`config.mk`:
```
export PLATFORM = asap7
export DESIGN_NAME = ex_stage
export DESIGN_NICKNAME = d
export VERILOG_FILES = /design/src/rtl/ex_stage.sv
export SDC_FILE = /design/constraint.sdc
export NUM_CORES = 1
export LEC_CHECK = 0
export BUFFER_PORTS_ARGS = -buffer_cell BUFx2_ASAP7_75t_R
export CAP_MARGIN = 0
export CORE_ASPECT_RATIO = 1.5
export CORE_MARGIN = 0.5
export CORE_UTILIZATION = 45
export CORNER = TC
export CTS_CLUSTER_DIAMETER = 15
export DETAILED_ROUTE_END_ITERATION = 6
export PLACE_DENSITY = 0.66
export REMOVE_ABC_BUFFERS = 1
export SLEW_MARGIN = 20
export SYNTH_ARGS = -nofsm -noshare
export SYNTH_HDL_FRONTEND = slang
export SYNTH_SLANG_ARGS = --single-unit
```
`constraint.sdc`:
```
# times in ps, capacitances in fF
create_clock -name clk -period 1822 [get_ports clk]
set_input_delay 273.3 -clock clk [delete_from_list [all_inputs] [get_ports clk]]
set_output_delay 273.3 -clock clk [all_outputs]
set_load 2 [all_outputs]
```
`src/rtl/ex_stage.sv`:
```
// rtl/ex_stage.sv - execute stage: operand forwarding, ALU, branch resolution, EX/MEM register
module ex_stage #(
   parameter int XLEN  = 32,
   parameter int OP_W  = 5,
   parameter int CAT_W = 3
) (
   input  logic             clk,
   input  logic             rst,
   input  logic [1:0]       stall,
   input  logic [XLEN-1:0]  pc_i,
   input  logic [XLEN-1:0]  npc_i,
   input  logic [XLEN-1:0]  rs1_data_i,
   input  logic [XLEN-1:0]  rs2_data_i,
   input  logic             rs1_request_i,
   input  logic             rs2_request_i,
   input  logic [4:0]       rs1_addr_i,
   input  logic [4:0]       rs2_addr_i,
   input  logic [XLEN-1:0]  imm1_i,
   input  logic [XLEN-1:0]  imm2_i,
   input  logic             imm_rs1_sel_i,
   input  logic             imm_rs2_sel_i,
   input  logic [4:0]       rd_addr_i,
   input  logic             rd_write_i,
   input  logic             rd_load_i,
   input  logic [OP_W-1:0]  op_i,
   input  logic [CAT_W-1:0] catagory_i,
   input  logic [XLEN-1:0]  branch_offset_i,
   input  logic             branch_addr_change_i,
   input  logic             predict_result_i,
   input  logic [4:0]       wb_rd_addr_i,
   input  logic             wb_rd_write_i,
   input  logic [XLEN-1:0]  wb_rd_data_i,
   output logic [XLEN-1:0]  alu_result_o,
   output logic [XLEN-1:0]  store_data_o,
   output logic [4:0]       rd_addr_o,
   output logic             rd_write_o,
   output logic             rd_load_o,
   output logic [OP_W-1:0]  op_o,
   output logic [CAT_W-1:0] catagory_o,
   output logic             branch_error_o,
   output logic [XLEN-1:0]  redirect_pc_o,
   output logic             load_use_stall_o
);

   localparam logic [1:0] ST_PASS = 2'b00;
   localparam logic [1:0] ST_BUBB = 2'b10;

   localparam logic [CAT_W-1:0] CAT_ALU = 3'd1, CAT_BR = 3'd2, CAT_JMP = 3'd3,
                                CAT_LD  = 3'd4, CAT_ST = 3'd5;

   logic [XLEN-1:0]  alu_result_q, alu_result_d, store_data_q, store_data_d;
   logic [XLEN-1:0]  redirect_q, redirect_d;
   logic [4:0]       rd_addr_q, rd_addr_d;
   logic             rd_write_q, rd_write_d, rd_load_q, rd_load_d;
   logic [OP_W-1:0]  op_q, op_d;
   logic [CAT_W-1:0] cat_q, cat_d;
   logic             err_q, err_d, err_held_q, err_held_d;

   logic [XLEN-1:0]  rs1_fwd, rs2_fwd, op_a, op_b, alu_res, pc_plus4, jmp_tgt, actual_npc;
   logic             taken, is_ctrl, mispredict, lu_rs1, lu_rs2, flush, ex_valid;
   logic             unused_predict;

   assign unused_predict = predict_result_i;

   // Own EX/MEM result outranks MEM/WB; a load in EX/MEM has no data yet and is never forwarded.
   always_comb begin
      rs1_fwd = rs1_data_i;
      if (rs1_addr_i != 5'd0 && rd_write_q && !rd_load_q && rd_addr_q == rs1_addr_i)
         rs1_fwd = alu_result_q;
      else if (rs1_addr_i != 5'd0 && wb_rd_write_i && wb_rd_addr_i == rs1_addr_i)
         rs1_fwd = wb_rd_data_i;
      rs2_fwd = rs2_data_i;
      if (rs2_addr_i != 5'd0 && rd_write_q && !rd_load_q && rd_addr_q == rs2_addr_i)
         rs2_fwd = alu_result_q;
      else if (rs2_addr_i != 5'd0 && wb_rd_write_i && wb_rd_addr_i == rs2_addr_i)
         rs2_fwd = wb_rd_data_i;
      op_a = imm_rs1_sel_i ? imm1_i : rs1_fwd;
      op_b = imm_rs2_sel_i ? imm2_i : rs2_fwd;
   end

   always_comb begin
      pc_plus4 = pc_i + XLEN'(4);
      alu_res  = '0;
      taken    = 1'b0;
      case (op_i)
         5'd1:  alu_res = op_a + op_b;
         5'd2:  alu_res = op_a - op_b;
         5'd3:  alu_res = op_a << op_b[4:0];
         5'd4:  alu_res = {{(XLEN-1){1'b0}}, $signed(op_a) < $signed(op_b)};
         5'd5:  alu_res = {{(XLEN-1){1'b0}}, op_a < op_b};
         5'd6:  alu_res = op_a ^ op_b;
         5'd7:  alu_res = op_a >> op_b[4:0];
         5'd8:  alu_res = $unsigned($signed(op_a) >>> op_b[4:0]);
         5'd9:  alu_res = op_a | op_b;
         5'd10: alu_res = op_a & op_b;
         5'd11: taken = (op_a == op_b);
         5'd12: taken = (op_a != op_b);
         5'd13: taken = ($signed(op_a) < $signed(op_b));
         5'd14: taken = ($signed(op_a) >= $signed(op_b));
         5'd15: taken = (op_a < op_b);
         5'd16: taken = (op_a >= op_b);
         default: alu_res = '0;
      endcase
      jmp_tgt = (branch_addr_change_i ? op_a : pc_i) + branch_offset_i;
      if (branch_addr_change_i)
         jmp_tgt[0] = 1'b0;
      is_ctrl    = (catagory_i == CAT_BR) || (catagory_i == CAT_JMP);
      actual_npc = pc_plus4;
      if (catagory_i == CAT_JMP)
         actual_npc = jmp_tgt;
      else if (catagory_i == CAT_BR && taken)
         actual_npc = pc_i + branch_offset_i;
      mispredict = is_ctrl && (actual_npc != npc_i);
   end

   always_comb begin
      lu_rs1 = rs1_request_i && !imm_rs1_sel_i && (rs1_addr_i == rd_addr_q);
      lu_rs2 = rs2_request_i && !imm_rs2_sel_i && (rs2_addr_i == rd_addr_q);
      load_use_stall_o = rd_load_q && rd_write_q && (rd_addr_q != 5'd0) && (lu_rs1 || lu_rs2);
   end

   // While branch_error_o is high the instruction in EX is wrong-path and is squashed.
   always_comb begin
      flush    = (stall == ST_BUBB) || load_use_stall_o || err_q;
      ex_valid = !flush;
      err_d    = mispredict && ex_valid && !err_held_q;
      redirect_d = err_d ? actual_npc : '0;
      err_held_d = (stall != ST_PASS && stall != ST_BUBB) ? (err_held_q || err_d) : 1'b0;
      alu_result_d = alu_result_q;
      store_data_d = store_data_q;
      rd_addr_d    = rd_addr_q;
      rd_write_d   = rd_write_q;
      rd_load_d    = rd_load_q;
      op_d         = op_q;
      cat_d        = cat_q;
      if (flush) begin
         alu_result_d = '0;
         store_data_d = '0;
         rd_addr_d    = '0;
         rd_write_d   = 1'b0;
         rd_load_d    = 1'b0;
         op_d         = '0;
         cat_d        = '0;
      end else if (stall == ST_PASS) begin
         case (catagory_i)
            CAT_ALU:        alu_result_d = alu_res;
            CAT_JMP:        alu_result_d = pc_plus4;
            CAT_LD, CAT_ST: alu_result_d = op_a + op_b;
            default:        alu_result_d = '0;
         endcase
         store_data_d = (catagory_i == CAT_ST) ? rs2_fwd : '0;
         rd_addr_d    = rd_addr_i;
         rd_write_d   = rd_write_i;
         rd_load_d    = rd_load_i;
         op_d         = op_i;
         cat_d        = catagory_i;
      end
   end

   always_ff @(posedge clk) begin
      if (!rst) begin
         alu_result_q <= '0;
         store_data_q <= '0;
         redirect_q   <= '0;
         rd_addr_q    <= '0;
         rd_write_q   <= 1'b0;
         rd_load_q    <= 1'b0;
         op_q         <= '0;
         cat_q        <= '0;
         err_q        <= 1'b0;
         err_held_q   <= 1'b0;
      end else begin
         alu_result_q <= alu_result_d;
         store_data_q <= store_data_d;
         redirect_q   <= redirect_d;
         rd_addr_q    <= rd_addr_d;
         rd_write_q   <= rd_write_d;
         rd_load_q    <= rd_load_d;
         op_q         <= op_d;
         cat_q        <= cat_d;
         err_q        <= err_d;
         err_held_q   <= err_held_d;
      end
   end

   assign alu_result_o   = alu_result_q;
   assign store_data_o   = store_data_q;
   assign rd_addr_o      = rd_addr_q;
   assign rd_write_o     = rd_write_q;
   assign rd_load_o      = rd_load_q;
   assign op_o           = op_q;
   assign catagory_o     = cat_q;
   assign branch_error_o = err_q;
   assign redirect_pc_o  = redirect_q;

endmodule
```
==> flow_summary.ini, run 1 <==
[timing]
period_share = 0.879
rsz0062_at_grt = no
finalSetupViolCount = 0
clock_skew_ps = 13.8
worst_pin_slew_ps = 291
min_period_ps = 1601
hold_violations = 0
max-slew-margin-rel = 0.0908
fmax_mhz = 625
maxSlewViolCount = 0

[global_routing]
grt_max_degree = 70
overflow = 0
grt_pass1_wl_um = 19100
grt_pass1_vias = 32400
grt.total_usage = 0.163

[layout]
fin_cells = 4148
fin_util = 0.484
num_antenna_cells = 0
nFillCells = 5126
area_growth_pct = 6.61
layout_commonest_cell = BUFx2
nNetsFinal = 4170
final_cell_mix = 410 x BUFx2, 407 x INVx1, 315 x AO21x1
fin_area_um2 = 430
drive_gt1_frac = 0.439

[route]
drtPass1Iterations = 6
wl_per_cell_um = 3.25
drt-initial-drc-count = 1043
vias = 37000
wl_um = 13500
ant_nets = 0
remaining_drc_errors = 0
via_per_inst = 8.91

[yosys]
yosysSeqAreaShare = 0.0816
syn_area_um2 = 404
synth_area_per_cell_um2 = 0.109
synth.distinct_cells = 49
ys_seq_elements = 113
ys_warn_count = 1
synthFlopType = DFFHQNx1
postSynthCellCount = 3699
synthArstFlopShare = 0

[worst_hold_path]
hold_path_class = reg -> reg
min-delay-start = store_data_o[22]$_SDFFE_PP0P_

[placement]
place.gp.congestion = 0.705
placed_area_um2 = 422
port_buffers = 408
dp_hpwl_um = 10900
dp_cells = 4117

[clock_network]
cts_buffers = 17
clock_latency_ps = 91
clkSinkCount = 113
clockBufferDepth = 2
cts_resized = 0
clk_pin_slew_ps = 12
cts_tree = built
root_buffer = BUFx8
htreeDepth = 4
ctsHoldBuffers = 0
post_cts.repair.setup_buffers = 0

[floorplan]
coreArea_um2 = 890
ios = 410
dieArea_um2 = 959
initial_core_util = 0.454
die_w_um = 25.5
row_count = 135
die_y_um = 37.7

[critical_path]
critPathKind = in -> reg
r2r_start = rd_addr_o[3]$_SDFFE_PP0P_
cpMostUsedCell = OR5x1
endpoint_kind = register
reg2reg_slack_ps = 391
crit_path_start_kind = input pin
worstPathArrival_ps = 1671
crit_slowest_cell = OR5x2
critPathMaxStageDelay_ps = 105
worstPathRequired_ps = 1892
crit_fanout = 38
cp-startpoint = rs2_addr_i[4]

[pwr]
power_mw = 0.540
peakVddDrop_uv = 597
leakagePower_nw = 344
power_density_mw_per_mm2 = 1250

[outcome]
status = complete, no violations

[run]
drv_cap = 0
stage by stage:
step | TNS [ps] | setup WS [ps] | hold slack [ps]
CTS | 0 | 242 | 67.5
floorplan | -15376 | -446 | 64.6
finish | 0 | 221 | 67.8
global placement | 0 | 161 | 66.8
detailed placement | 0 | 153 | 67.1
global route | 0 | 192 | 68.4
synth_stat cells, types with 5 or more instances:
cell type  instances  area, um2
XOR2x2            99       15.9
AND2x2           238       20.8
OAI21x1           64       7.46
NAND2x1          238       20.8
AO211x2            7       1.63
MAJx2            108       14.2
AOI221x1          14       2.86
BUFx2            285       20.8
FAx1               7       1.43
AND5x1            24       2.80
XNOR2x2          172       27.6
OR2x2            109       9.54
AND4x1            38       3.88
XNOR2x1            7       1.22
NAND3x1           33       5.29
AOI21x1          108       12.6
AND4x2            29       3.38
BUFx3             12       1.05
OAI22x1           25       3.65
OR3x1            133       11.6
DFFHQNx1         113       33.0
BUFx6f             6      0.875
AO21x1           315       27.6
AO22x1            25       3.28
OR5x1             51       5.95
OA22x2            13       1.90
OA211x2          115       13.4
AO32x1            59       6.88
OR4x1             71       7.25
AOI22x1            9       1.31
AOI211x1          19       3.32
OA21x2           181       18.5
NOR3x1             5      0.802
INVx1            411       18.0
NOR2x1           120       10.5
AND3x1           203       17.8
AO221x1           88       12.8
AO31x2            86       20.1
OA31x2            41       8.97
worst max-delay path, delay by kind of cell:
kind,cells,cell delay (ps)
simple gates,14,698
compound gates,11,446
buf+inv,2,85
fa+ha+maj,2,83
xor+xnor,1,40
logic make-up after synthesis:
family,Yosys count,synth area share
AO/OA/AOI/OAI,1178,0.366
AND/OR/NAND/NOR,1297,0.301
adder cells (fa/ha/maj),115,0.0387
flip-flops,113,0.0816
XOR/XNOR,278,0.111
buffers and inverters,718,0.102
per-layer routing:
metal  track usage  up-vias  wire length [um]
M7         0.00194        -                18
M6        0.000398        6                12
M5          0.0456       12               566
M4          0.0366      407              1420
M3           0.357     2749              6980
M2           0.347    20200              4510
M1               -    13600                 -
worst paths after layout:
kind,to,cells after the start
setup / recovery,branch_error_o$_SDFF_PN0_,30
hold reg to reg,store_data_o[22]$_SDFFE_PP0P_,2
hold / removal,store_data_o[22]$_SDFFE_PP0P_,2
setup reg to reg,branch_error_o$_SDFF_PN0_,30
state kept, by name, summed over array words and instances, names as in the netlist:
| signal | count |
|---|---|
| alu_result_o | 32 |
| redirect_pc_o | 32 |
| store_data_o | 32 |
| op_o | 5 |
| rd_addr_o | 5 |
| catagory_o | 3 |
| branch_error_o | 1 |
| err_held_q | 1 |
| rd_load_o | 1 |
| rd_write_o | 1 |
report_power, final:
| part | switching [mW] | internal, mW | leakage [nW] |
|---|---|---|---|
| combinational | 0.173 | 0.155 | 307 |
| sequential | 0.00222 | 0.0773 | 25.0 |
| clock | 0.0429 | 0.0895 | 12.3 |
| total | 0.218 | 0.322 | 344 |
final cells by class:
cell class / instances / area, um2 / share of cell area
timing repair buffer: 455 / 34.0 / 0.0790
multi-input combinational: 2868 / 329 / 0.766
clock inverter: 3 / 0.262 / 0.000610
sequential: 113 / 33.0 / 0.0766
inverter: 411 / 18.0 / 0.0419
clock buffer: 28 / 7.67 / 0.0178
tap: 270 / 7.87 / 0.0183
No activity file was read; power rests on OpenSTA's default activity.
==> run 2: changes to the inputs <==
--- a/config.mk
+++ b/config.mk
@@ -13,7 +13,7 @@
 export CORNER = TC
 export CTS_CLUSTER_DIAMETER = 15
 export DETAILED_ROUTE_END_ITERATION = 6
-export PLACE_DENSITY = 0.66
+export PLACE_DENSITY = 0.69
 export REMOVE_ABC_BUFFERS = 1
 export SLEW_MARGIN = 20
 export SYNTH_ARGS = -nofsm -noshare
==> constraint.sdc (replaced) <==
# times in ps, capacitances in fF
create_clock -name clk -period 1300 [get_ports clk]
set_input_delay 195 -clock clk [delete_from_list [all_inputs] [get_ports clk]]
set_output_delay 195 -clock clk [all_outputs]
set_load 2 [all_outputs]
==> run 2 against run 1 <==
Against the previous run: critical path type unchanged; total power up 47%; via count grew 3.0%; core utilization increased by 2.7 points; sequential power increased by 39%; largest cell class unchanged; worst hold slack got worse by 0.077 ps; non-clock buffer count up 240; flip-flop and latch count did not move; clock skew decreased by 3.2 ps.
==> flow_summary.ini, run 2 (synthesized netlist as in run 1, its figures left out) <==
[layout]
num_antenna_cells = 0
fin_area_um2 = 454
final_cell_mix = 408 x INVx1, 408 x BUFx2, 315 x AO21x1
area_growth_pct = 12.5
fin_cells = 4390
drive_gt1_frac = 0.472
nFillCells = 4995
multi_input_area_um2 = 330
nNetsFinal = 4411
seq_area_um2 = 33.0

[pwr]
p_sw_mw = 0.317
power_density_mw_per_mm2 = 1740
clockPowerShare = 0.248
leakagePower_nw = 380
p_comb_frac = 0.612
p_int_mw = 0.474
pwr-share-seq = 0.140
peakVddDrop_uv = 939
swShare = 0.400

[floorplan]
dieArea_um2 = 959
initial_core_util = 0.454
die_w_um = 25.5
die_y_um = 37.7
coreArea_um2 = 890
ios = 410
row_count = 135

[global_routing]
grt_max_degree = 100
grt_pass1_vias = 33800
grt_pass1_wl_um = 19400
overflow = 0
grt.total_usage = 0.165

[critical_path]
r2r_cells = 36
worstPathRequired_ps = 1373
r2r_start = rd_addr_o[2]$_SDFFE_PP0P_
cpMostUsedCell = BUFx3
crit_slowest_cell = OR5x1
worstPathArrival_ps = 1360
r2r_end = redirect_pc_o[2]$_SDFF_PN0_
endpoint_kind = register
crit_path_start_kind = input pin
critPathMaxStageDelay_ps = 63
crit_fanout = 25
crit_end = redirect_pc_o[2]$_SDFF_PN0_
reg2reg_slack_ps = 69
critPathKind = in -> reg
cp-startpoint = rs1_addr_i[0]

[placement]
dp_cells = 4350
placed_area_um2 = 444
dp_hpwl_um = 11100
port_buffers = 408
place.gp.congestion = 0.700
detailedPlace.worstSlack_ps = -72.1

[timing]
finalSetupViolCount = 0
max-slew-margin-rel = 0.0821
min_period_ps = 1287
hold_violations = 0
holdWs_ps = 67.7
period_share = 0.990
clock_skew_ps = 10.6
maxSlewViolCount = 0
setup_ws_ps = 12.8
worst_pin_slew_ps = 294
fmax_mhz = 777

[route]
detail_route.wirelength.m2_um = 4430
via_per_inst = 8.67
remaining_drc_errors = 0
wl_um = 13600
drt-initial-drc-count = 1001
vias = 38100
ant_nets = 0
m4WireLength_um = 1530
route.m3.wl_um = 6940
drtPass1Iterations = 5
wl_per_cell_um = 3.10
top_layer = M7

[worst_hold_path]
hold_path_class = reg -> reg

[clock_network]
cts_tree = built
clock_latency_ps = 89
clockBufferDepth = 2
ctsHoldBuffers = 0
clkSinkCount = 113
cts_buffers = 17
htreeDepth = 4
clk_pin_slew_ps = 13
root_buffer = BUFx8

[outcome]
status = complete, no violations

[run]
drv_cap = 0
[run 2: cell types whose count changed in the layout (fill, tap and decap cells not counted), moves of 2 or more]
cell    delta
BUFx24     +2
BUFx10     -3
BUFx6f    +24
INVx6      +2
AND5x2     +2
BUFx3    +214
BUFx2      -2
INVx5      +3
[run 2: critical path, delay by kind of cell]
kind	cells	cell delay, ps
fa+ha+maj	2	55
simple gates	13	485
xor+xnor	1	30
buf+inv	9	214
compound gates	13	350
[run 2: layout make-up]
class / count / share of cell area
well taps: 270 / 0.0173
inverters: 411 / 0.0397
clock inverters: 8 / 0.00231
multi-input cells: 2869 / 0.727
flip-flops and latches: 113 / 0.0726
clock buffers: 24 / 0.0167
repair buffers: 695 / 0.124
[run 2: worst min path at each step]
stage / startpoint / slack (ps) / depth (start not counted) / endpoint
after CTS: store_data_o[20]$_SDFFE_PP0P_ / 68 / 2 / store_data_o[20]$_SDFFE_PP0P_
after global placement: store_data_o[15]$_SDFFE_PP0P_ / 67 / 2 / store_data_o[15]$_SDFFE_PP0P_
final: store_data_o[23]$_SDFFE_PP0P_ / 68 / 2 / store_data_o[23]$_SDFFE_PP0P_
after global routing: store_data_o[21]$_SDFFE_PP0P_ / 69 / 2 / store_data_o[21]$_SDFFE_PP0P_
after detailed placement: store_data_o[20]$_SDFFE_PP0P_ / 67 / 2 / store_data_o[20]$_SDFFE_PP0P_
after floorplan: alu_result_o[15]$_SDFFE_PP0P_ / 65 / 1 / alu_result_o[15]$_SDFFE_PP0P_
[run 2: per-stage QoR]
stage / power (mW) / util / setup TNS, ps
CTS: 0.786 / 0.509 / 0
detailed placement: 0.590 / 0.499 / -2193
global placement: 0.587 / 0.499 / -1889
finish: 0.792 / 0.510 / 0
global route: 0.812 / 0.510 / -0.00544
floorplan: 0.483 / - / -41740
[run 2: metal layers]
metal / GRT usage / up-vias
M7: 0.000629 / -
M6: 0.000265 / 2
M5: 0.0593 / 4
M4: 0.0366 / 425
M3: 0.356 / 2929
M2: 0.345 / 20700
M1: - / 14000
[run 2: what timing repair did]
item                                    4_1_cts  5_1_grt
resized for setup                             0        3
setup buffers                                 0        5
endpoints found under the setup margin        0       34
[run 2: power groups by stage]
stage / combinational [mW] / clock (mW) / sequential [mW]
6_report: 0.485 / 0.196 / 0.111
2_1_floorplan: 0.369 / 0 / 0.114
4_1_cts: 0.477 / 0.198 / 0.111
3_5_place_dp: 0.476 / 0 / 0.114
5_1_grt: 0.499 / 0.202 / 0.111
3_3_place_gp: 0.473 / 0 / 0.114
==> run 3: changes to the inputs <==
--- a/config.mk
+++ b/config.mk
@@ -7,7 +7,6 @@
 export LEC_CHECK = 0
 export BUFFER_PORTS_ARGS = -buffer_cell BUFx2_ASAP7_75t_R
 export CAP_MARGIN = 0
-export CORE_ASPECT_RATIO = 1.5
 export CORE_MARGIN = 0.5
 export CORE_UTILIZATION = 45
 export CORNER = TC
==> run 3 against run 2 <==
Against the previous run: clock power shrank 13%; worst hold slack worse by 0.30 ps; total power is 3.6% lower; non-clock buffer count down 30; critical path depth shrank 3; cell count decreased by 0.57%; wire length is essentially flat; register-to-register slack worse by 6 ps; critical path type unchanged; highest routed layer is now M6; largest power group unchanged.
==> flow_summary.ini, run 3 (synthesized netlist as in run 1, its figures left out) <==
[outcome]
status = complete, no violations

[route]
drt-initial-drc-count = 875
via_per_inst = 8.77
remaining_drc_errors = 0
drtPass1Iterations = 5
ant_nets = 0
vias = 38300
wl_per_cell_um = 3.12
wl_um = 13600

[clock_network]
clk_pin_slew_ps = 13
clkSinkCount = 113
clock_latency_ps = 87
root_buffer = BUFx8
post_cts.repair.setup_buffers = 0
ctsHoldBuffers = 0
clockBufferDepth = 2
cts_tree = built
cts_buffers = 17
cts_resized = 0
htreeDepth = 4

[floorplan]
die_y_um = 30.9
initial_core_util = 0.455
dieArea_um2 = 958
die_w_um = 30.9
row_count = 110
ios = 410
coreArea_um2 = 887

[layout]
num_antenna_cells = 0
nNetsFinal = 4380
area_growth_pct = 11.5
drive_gt1_frac = 0.468
final_cell_mix = 408 x BUFx2, 407 x INVx1, 315 x AO21x1
layout_commonest_cell = BUFx2
nFillCells = 5040

[critical_path]
crit_slowest_cell = AND5x1
endpoint_kind = register
worstPathRequired_ps = 1374
crit_path_start_kind = input pin
critPathBufInv = 6
crit_fanout = 21
worstPathArrival_ps = 1355
cpMostUsedCell = AO21x1
critPathKind = in -> reg
critPathMaxStageDelay_ps = 61
critPathTopFamily = simple AND/OR/NAND/NOR gates

[timing]
setup_ws_ps = 18.6
period_share = 0.986
clock_skew_ps = 9.29
min_period_ps = 1281
worst_pin_slew_ps = 245
fmax_mhz = 780
holdWs_ps = 67.4
hold_violations = 0
rsz0062_at_grt = no
maxSlewViolCount = 0
finalSetupViolCount = 0
max-slew-margin-rel = 0.234

[pwr]
leakagePower_nw = 374
power_density_mw_per_mm2 = 1700
peakVddDrop_uv = 1390
power_mw = 0.763

[placement]
detailedPlace.worstSlack_ps = -39.4
port_buffers = 408
dp_hpwl_um = 10900
place.gp.congestion = 0.688

[global_routing]
grt_pass1_vias = 33300
grt_pass1_wl_um = 19400
overflow = 0
grt.total_usage = 0.164
grt_max_degree = 96

[run]
drv_cap = 0

[worst_hold_path]
hold_path_class = reg -> reg
-- run 3: worst reg2reg max path, delay by kind of cell, from the launching register on --
kind	cells	stage delay (ps)
buf+inv	5	160
flops	1	79
xor+xnor	1	46
fa+ha+maj	1	21
compound gates	13	385
simple gates	14	536
-- run 3: area by class of cell --
| cell class | instances | area, um2 | area share |
|---|---|---|---|
| Multi-Input combinational cell | 2868 | 329 | 0.732 |
| Clock inverter | 14 | 2.10 | 0.00467 |
| Clock buffer | 18 | 5.74 | 0.0128 |
| Sequential cell | 113 | 33.0 | 0.0732 |
| Tap cell | 276 | 8.05 | 0.0179 |
| Timing Repair Buffer | 665 | 53.6 | 0.119 |
| Inverter | 411 | 18.0 | 0.0401 |
-- run 3: final timing paths --
| path | from | to | slack, ps | cells past startpoint |
|---|---|---|---|---|
| worst max register to register | rd_addr_o[3]$_SDFFE_PP0P_ | redirect_pc_o[2]$_SDFF_PN0_ | 63 | 34 |
| worst min register to register | store_data_o[20]$_SDFFE_PP0P_ | store_data_o[20]$_SDFFE_PP0P_ | 67 | 2 |
| worst max-delay path | rs2_addr_i[1] | redirect_pc_o[2]$_SDFF_PN0_ | 19 | 35 |
| worst min-delay path | store_data_o[20]$_SDFFE_PP0P_ | store_data_o[20]$_SDFFE_PP0P_ | 67 | 2 |
-- run 3: per-stage QoR --
stage | instances | instance area (um2) | utilization | setup TNS, ps
final | 4365 | 450 | 0.507 | 0
after floorplan | 3392 | 380 | - | -41740
after global placement | 4331 | 442 | 0.498 | -1123
after detailed placement | 4331 | 442 | 0.498 | -1232
after global routing | 4365 | 450 | 0.507 | 0
after CTS | 4363 | 450 | 0.507 | 0
-- run 3: metal layers --
metal,wire [um],track usage,share of wire,vias to the layer above
M7,0,0,0,-
M6,11,0,0.00081,0
M5,441,0.0382,0.032,10
M4,2040,0.0624,0.15,436
M3,6500,0.330,0.48,3411
M2,4630,0.369,0.34,20400
M1,-,-,-,14000
-- run 3: report_power, final --
| part | switching (mW) | internal (mW) |
|---|---|---|
| registers | 0.00321 | 0.108 |
| logic | 0.246 | 0.234 |
| clock network | 0.0697 | 0.102 |
